<file path="src/rtl/mem_bus_pkg.sv">
// Shared definitions for the CPU memory/IO bus: command
// encodings, decoded IO addresses, widths and master states.
package mem_bus_pkg;
  localparam int AW = 9;
  localparam int DW = 16;

  localparam logic [1:0] MNONE  = 2'b00;
  localparam logic [1:0] MREAD  = 2'b01;
  localparam logic [1:0] MWRITE = 2'b10;

  localparam logic [AW-1:0] SWADDR  = 9'h140;
  localparam logic [AW-1:0] LEDADDR = 9'h100;

  typedef enum logic [2:0] {
    S_IDLE,
    S_WR,
    S_RD,
    S_DONE,
    S_ERR
  } state_t;
endpackage

</file>
<file path="src/rtl/mem_addr_decode.sv">
// Legality check of a bus address and direction.
// Ports: addr, write in; legal out (RAM, switch read, LED write).
module mem_addr_decode
  import mem_bus_pkg::*;
(
  input  logic [AW-1:0] addr,
  input  logic          write,
  output logic          legal
);
  logic w_ram;
  logic w_sw;
  logic w_led;

  assign w_ram = ~addr[AW-1];
  assign w_sw  = ~write & (addr == SWADDR);
  assign w_led = write & (addr == LEDADDR);
  assign legal = w_ram | w_sw | w_led;
endmodule

</file>
<file path="src/rtl/mem_master.sv">
// Bus initiator: sequences one load/store on the memory bus.
// Ports: clk, reset (sync, active-high); req/req_write/
// req_addr/req_wdata in; busy/done/rdata/err out; bus side
// mem_cmd/mem_addr/write_data out, read_data in.
// Option MEM_MASTER_DECERR_EN: decode errors via err.
module mem_master
  import mem_bus_pkg::*;
#(
  parameter int RD_WAIT = 1
) (
  input  logic          clk,
  input  logic          reset,
  input  logic          req,
  input  logic          req_write,
  input  logic [AW-1:0] req_addr,
  input  logic [DW-1:0] req_wdata,
  output logic          busy,
  output logic          done,
  output logic [DW-1:0] rdata,
  output logic          err,
  output logic [1:0]    mem_cmd,
  output logic [AW-1:0] mem_addr,
  output logic [DW-1:0] write_data,
  input  logic [DW-1:0] read_data
);
  localparam int CW = (RD_WAIT < 1) ? 1
                    : $clog2(RD_WAIT + 1);

  state_t        r_state;
  logic [CW-1:0] r_cnt;
  logic [1:0]    r_cmd;
  logic [AW-1:0] r_addr;
  logic [DW-1:0] r_wdata;
  logic [DW-1:0] r_rdata;
  logic          r_busy;
  logic          r_done;
  logic          r_err;
  logic          w_legal;

`ifdef MEM_MASTER_DECERR_EN
  mem_addr_decode u_dec (
    .addr  (req_addr),
    .write (req_write),
    .legal (w_legal)
  );
`else
  assign w_legal = 1'b1;
`endif

  always_ff @(posedge clk) begin
    if (reset) begin
      r_state <= S_IDLE;
      r_cnt   <= '0;
      r_cmd   <= MNONE;
      r_addr  <= '0;
      r_wdata <= '0;
      r_rdata <= '0;
      r_busy  <= 1'b0;
      r_done  <= 1'b0;
      r_err   <= 1'b0;
    end else begin
      r_done <= 1'b0;
      unique case (r_state)
        S_IDLE, S_DONE: begin
          r_err <= 1'b0;
          if (req) begin
            r_addr  <= req_addr;
            r_wdata <= req_wdata;
            r_busy  <= 1'b1;
            if (!w_legal) begin
              r_state <= S_ERR;
              r_cmd   <= MNONE;
            end else if (req_write) begin
              r_state <= S_WR;
              r_cmd   <= MWRITE;
            end else begin
              r_state <= S_RD;
              r_cmd   <= MREAD;
              r_cnt   <= CW'(RD_WAIT);
            end
          end else begin
            r_state <= S_IDLE;
            r_cmd   <= MNONE;
            r_busy  <= 1'b0;
          end
        end
        S_WR: begin
          r_state <= S_DONE;
          r_cmd   <= MNONE;
          r_busy  <= 1'b0;
          r_done  <= 1'b1;
        end
        S_RD: begin
          // read_data is valid at the edge the count hits 0
          if (r_cnt == '0) begin
            r_rdata <= read_data;
            r_state <= S_DONE;
            r_cmd   <= MNONE;
            r_busy  <= 1'b0;
            r_done  <= 1'b1;
          end else begin
            r_cnt <= r_cnt - 1'b1;
          end
        end
        S_ERR: begin
          r_state <= S_DONE;
          r_cmd   <= MNONE;
          r_busy  <= 1'b0;
          r_done  <= 1'b1;
          r_err   <= 1'b1;
        end
        default: begin
          r_state <= S_IDLE;
          r_cmd   <= MNONE;
          r_busy  <= 1'b0;
        end
      endcase
    end
  end

  assign busy       = r_busy;
  assign done       = r_done;
  assign rdata      = r_rdata;
  assign err        = r_err;
  assign mem_cmd    = r_cmd;
  assign mem_addr   = r_addr;
  assign write_data = r_wdata;
endmodule

</file>
<file path="config.mk">
export PLATFORM = ihp-sg13g2
export DESIGN_NAME = mem_master
export DESIGN_NICKNAME = d
export VERILOG_FILES = /design/src/rtl/mem_bus_pkg.sv /design/src/rtl/mem_addr_decode.sv /design/src/rtl/mem_master.sv
export SDC_FILE = /design/constraint.sdc
export NUM_CORES = 1
export LEC_CHECK = 0
export ABC_CLOCK_PERIOD_IN_PS = 1300
export BUFFER_PORTS_ARGS = -buffer_cell sg13g2_buf_2
export CAP_MARGIN = 25
export CORE_ASPECT_RATIO = 0.5
export CORE_MARGIN = 20
export CORE_UTILIZATION = 45
export CTS_CLUSTER_DIAMETER = 30
export DETAILED_ROUTE_END_ITERATION = 8
export PLACE_DENSITY_LB_ADDON = 0.1
export REMOVE_ABC_BUFFERS = 1
export SKIP_LAST_GASP = 1
export SYNTH_ARGS = -nofsm -noshare
export SYNTH_HDL_FRONTEND = slang
export SYNTH_HIERARCHICAL = 1
export SYNTH_SLANG_ARGS = --single-unit
export TNS_END_PERCENT = 100
</file>
<file path="constraint.sdc">
create_clock -name clk -period 1.3 [get_ports clk]
set_clock_uncertainty 0.1 [all_clocks]
set_input_delay 0.26 -clock clk [delete_from_list [all_inputs] [get_ports clk]]
set_output_delay 0.26 -clock clk [all_outputs]
set_load 0.005 [all_outputs]
</file>
==> results of run 1 <==
## worst max-delay path, cell delays in order (launching register included)
cell,delay (ns)
dfrbpq_1,0.25
nand2b_1,0.13
and3_1,0.30
buf_1,0.15
mux2_1,0.16
## cell usage after synthesis (all sizes together)
cell     n  area share (%)
nor2b   54              11
dfrbpq  48              55
mux2    25              11
a21oi   21             4.4
buf     20             6.0
o21ai   19             4.0
nand3b  16             4.7
nand3    4            0.85
nor2     3            0.51
and2     2            0.42
nand2b   2            0.55
nor3     2            0.42
a221oi   1            0.34
and3     1            0.30
nand2    1            0.17
tiehi    1            0.17
tielo    1            0.17
## metrics by stage
stage / setup WS, ns / area (um^2)
5_1_grt: 0.0119 / 5620
4_1_cts: 0.0111 / 5610
3_3_place_gp: 0.0990 / 5480
2_1_floorplan: -0.100 / 4370
3_5_place_dp: 0.0375 / 5480
6_report: 0.0950 / 5620
## where the power goes
group	internal [mW]	switching, mW
Clock	0.254	0.305
Sequential	2.14	0.0391
Combinational	0.278	0.198
Total	2.68	0.541
## layer usage
layer	global-route usage (%)	wire (um)	vias up	share of wire, %
Metal5	0	0	-	0
Metal1	-	-	1053	-
Metal2	14.5	4430	820	53
Metal4	0.0923	120	0	1.4
Metal3	9.88	3850	16	46
## how the worst max path moves through the flow
stage | to | slack [ns] | depth (start not counted)
after global routing | mem_addr[0]$_SDFFE_PP0P_ | 0.01 | 4
after CTS | rdata[7]$_SDFFE_PP0P_ | 0.01 | 5
final | write_data[0]$_SDFFE_PP0P_ | 0.1 | 4
after floorplan | mem_addr[0]$_SDFFE_PP0P_ | -0.10 | 3
after detailed placement | rdata[7]$_SDFFE_PP0P_ | 0.04 | 5
after global placement | rdata[5]$_SDFFE_PP0P_ | 0.1 | 5
## flip-flops by register name (all words and copies together) (netlist names)
register	flops
write_data	16
mem_cmd	2
done	1
r_cnt	1
rdata	16
mem_addr	9
busy	1
r_state	2
## final cells by class
class,count,area (um^2)
tie cells,49,356
flip-flops and latches,48,2350
multi-input cells,151,1670
fillers,480,3240
repair buffers,121,1110
clock buffers,9,131
## cell families (layout without fill, tap and decap cells)
family | count (synthesis) | in the layout
other | 2 | 49
AOI/OAI and AO/OA | 41 | 41
and+or+nand+nor | 85 | 85
buffers and inverters | 20 | 130
muxes | 25 | 25
DFF | 48 | 48
==> impl_metrics.toml, run 1 <==
[setup_path]
worstPathRequired_ns = 1.31
cp-start-kind = "flop"
critPathLaunch = "r_state[0]$_SDFFE_PP0P_"
critPathCaptureType = "flop"
rrSetupSlack_ns = 0.1
critPathMaxFanout = 8
r2r_start = "r_state[0]$_SDFFE_PP0P_"
crit_type = "reg2reg"
worstReg2RegEnd = "write_data[0]$_SDFFE_PP0P_"
arrival_ns = 1.22
reg2regPathDepth = 4

[timing]
holdWs_ns = 0.107
drv_fanout = 0
timing.setup.tns_ns = 0
slew_headroom_pct = 90.7
finalSetupViolations = 0
worst_pin_slew_ns = 0.234
fin_crit_ns = 1.20
timing.final.max_slew_violations = 0
post-route-period-util_pct = 92.7
rsz0062_at_grt = "no"
hold_violations = 0
max_freq_mhz = 830

[synth]
synthMuxAreaShare_pct = 10.6
synth_compound_area_share_pct = 8.81
synth_xor_area_share_pct = 0
synth_cell_types = 21
yosys_register_bits = 48
synth_comb_area_leader = "simple AND/OR/NAND/NOR gates"
yosysWarnings = 3
avgSynthCellArea_um2 = 19.4
syn_area_um2 = 4280
synth-simple-area-share_pct = 19.4
yosysSeqAreaShare_pct = 54.9
syn-instance-count = 221

[layout]
final_util_pct = 63.4
diodes = 0
nets = 425
syn_to_final_growth_pct = 31.1
final_common_cell = "buf_2"
layout_common_cells = "buf_2, nor2b_1, dfrbpq_1, tiehi, mux2_1"
stdcell_count = 378
layout-drive-gt1-share_pct = 28.6

[floorplan]
fp.dieH_um = 109
die_w_um = 178
core_um2 = 8850
pin_count = 91
row_count = 17
die_area_um2 = 19400
well_tap_count = 0
initial_core_util_pct = 48.4

[pwr]
power_mw = 3.22
ir_drop_uv = 6670
power_leakage_nw = 229
p_per_area_nw_per_um2 = 573

[job]
cap_viol_max_count = 0

[clock_tree]
clock-sinks = 48
cts_setup_buffers = 0
cts_resized = 0
clk_pin_slew_worst_paths_ns = 0.05
clock_latency_ns = 0.23
cts_tree = "done"
cts-root-buf = "buf_4"
clk_path_buf_depth = 2
htreeDepth = 3
cts_made_buffers = 9
ctsHoldBuffers = 0

[detailed_routing]
drtIter0Drc = 79
drc_errors = 0
finalWirelength_um = 8410
drt_pre_antenna_iters = 4
vias_per_cell = 5.00
num_vias = 1889
postRouteAntennaNets = 0
wl_per_cell_um = 22.2

[global_routing]
antenna_found_initial = 0
grt_pass1_wl_um = 13100
grt-ovfl-total = 0
grt_usage_pct = 5.98
grt_max_degree = 9
grt_pass1_vias = 2070

[placement]
place_inst = 369
placement.io_buffers = 89
dpl.hpwl_um = 6960
place.gp.congestion = 0.556

[min_path]
hold_path_class = "in2reg"
min_from = "read_data[1]"
worstHoldPathCells = 3
holdPathEnd = "rdata[1]$_SDFFE_PP0P_"

[run_status]
status = "finished clean"
No activity file was read; power rests on OpenSTA's default activity.
==> inputs of run 2 (changes only) <==
CELL_PAD_IN_SITES_DETAIL_PLACEMENT = 0   (was default)
CELL_PAD_IN_SITES_GLOBAL_PLACEMENT = 1   (was default)
CORE_UTILIZATION = 40   (was 45)
==> impl_metrics.toml, run 2 (synthesis results as in run 1) <==
[run_status]
status = "finished clean"

[global_routing]
grt-ovfl-total = 0
antenna_found_initial = 0
grt_pass1_vias = 2010
grt_max_degree = 9
grt_usage_pct = 5.35
grt_pass1_wl_um = 12600

[layout]
layout-drive-gt1-share_pct = 28.9
syn_to_final_growth_pct = 31.9
final_common_cell = "buf_2"
final_util_pct = 56.9
fillCellCount = 558
diodes = 0
layout_common_cells = "buf_2, nor2b_1, dfrbpq_1, tiehi, mux2_1"
nets = 424

[floorplan]
core_um2 = 9930
fp.dieH_um = 113
row_count = 18
well_tap_count = 0
die_w_um = 186
initial_core_util_pct = 43.1
pin_count = 91
die_area_um2 = 21100

[setup_path]
cpPeakStageDelay_ns = 0.25
r2r_start = "r_state[0]$_SDFFE_PP0P_"
cp-start-kind = "flop"
critPathMaxFanout = 8
worstReg2RegEnd = "write_data[9]$_SDFFE_PP0P_"
cp_top_family = "simple AND/OR/NAND/NOR gates"
reg2regPathDepth = 4
critPathCaptureType = "flop"
worstPathRequired_ns = 1.25
path_buf_inv = 1
cpMaxStageDelayCell = "dfrbpq_1"
rrSetupSlack_ns = 0.12
arrival_ns = 1.13
cp_cell_sequence = "nand2b_2 -> and3_2 -> buf_4 -> mux2_1"
crit_type = "reg2reg"

[detailed_routing]
wl_per_cell_um = 22.0
dr.max_layer_used = "Metal4"
vias_per_cell = 4.78
metal3_wirelength_um = 3770
num_vias = 1801
drc_errors = 0
drt_pre_antenna_iters = 4
finalWirelength_um = 8300
wl_metal2_um = 4500
postRouteAntennaNets = 0
drtIter0Drc = 68
wl_metal4_um = 26

[timing]
drv_fanout = 0
finalSetupViolations = 0
fin_ws_ns = 0.120
worst_pin_slew_ns = 0.203
rsz0062_at_grt = "no"
post-route-period-util_pct = 90.8
hold_violations = 0
fin_crit_ns = 1.18
timing.final.max_slew_violations = 0
slew_headroom_pct = 91.9
max_freq_mhz = 847

[pwr]
p_per_area_nw_per_um2 = 620
power_leakage_nw = 298
ir_drop_uv = 7530

[clock_tree]
cts_made_buffers = 9
clock-sinks = 48
clk_pin_slew_worst_paths_ns = 0.03
cts_tree = "done"
htreeDepth = 3
clk_path_buf_depth = 2
cts_setup_buffers = 0
cts-root-buf = "buf_8"
clock_latency_ns = 0.17

[placement]
dpl.hpwl_um = 6850
placement.io_buffers = 89
pre_cts_slack_ns = 0.0386
place.gp.congestion = 0.533

[min_path]
holdPathEnd = "rdata[4]$_SDFFE_PP0P_"
worstHoldPathCells = 3
hold_path_class = "in2reg"
min_from = "read_data[4]"

[job]
cap_viol_max_count = 0
-- run 2: final cells by class --
| class | instances | area (um^2) | area share, % |
|---|---|---|---|
| multi-input combinational | 151 | 1670 | 29.5 |
| sequential | 48 | 2350 | 41.6 |
| timing repair buffer | 120 | 1070 | 18.9 |
| clock buffer | 9 | 212 | 3.76 |
| tie | 49 | 356 | 6.29 |
-- run 2: metrics by stage --
stage	power, mW	hold WS (ns)	instance area (um^2)	setup TNS (ns)	cells
global route	3.64	0.159	5650	0	377
floorplan	2.45	0.183	4370	-2.51	248
detailed placement	2.67	0.194	5440	0	368
global placement	2.66	0.190	5440	0	368
finish	3.51	0.167	5650	0	377
CTS	3.55	0.156	5650	0	377
-- run 2: power breakdown --
part	total, mW	switching [mW]	internal (mW)
clock network	0.860	0.351	0.509
registers	2.19	0.0427	2.15
logic	0.453	0.189	0.264
-- run 2: worst max-delay path by stage --
stage | slack [ns] | endpoint | cells after the start | start
after global routing | 0.05 | write_data[0]$_SDFFE_PP0P_ | 4 | r_state[0]$_SDFFE_PP0P_
after detailed placement | 0.04 | write_data[10]$_SDFFE_PP0P_ | 4 | r_state[0]$_SDFFE_PP0P_
after floorplan | -0.10 | mem_addr[0]$_SDFFE_PP0P_ | 3 | r_state[0]$_SDFFE_PP0P_
after global placement | 0.09 | write_data[2]$_SDFFE_PP0P_ | 4 | r_state[0]$_SDFFE_PP0P_
final | 0.12 | write_data[9]$_SDFFE_PP0P_ | 4 | r_state[0]$_SDFFE_PP0P_
after CTS | 0.03 | write_data[0]$_SDFFE_PP0P_ | 4 | r_state[0]$_SDFFE_PP0P_
-- run 2: layer usage --
metal,up-vias,track usage [%]
Metal1,1053,-
Metal2,740,13.3
Metal3,8,8.66
Metal4,0,0
Metal5,-,0
-- run 2: timing repair --
action                                  CTS  global route
hold buffers                              0             0
endpoints found under the setup margin    0            23
hold endpoints to repair                  0             0
resized for setup                         0             2
-- run 2: tightest hold or removal path, stage by stage --
cell and delay [ns]:
buf_2 0.06, nand3b_1 0.04, a21oi_1 0.05
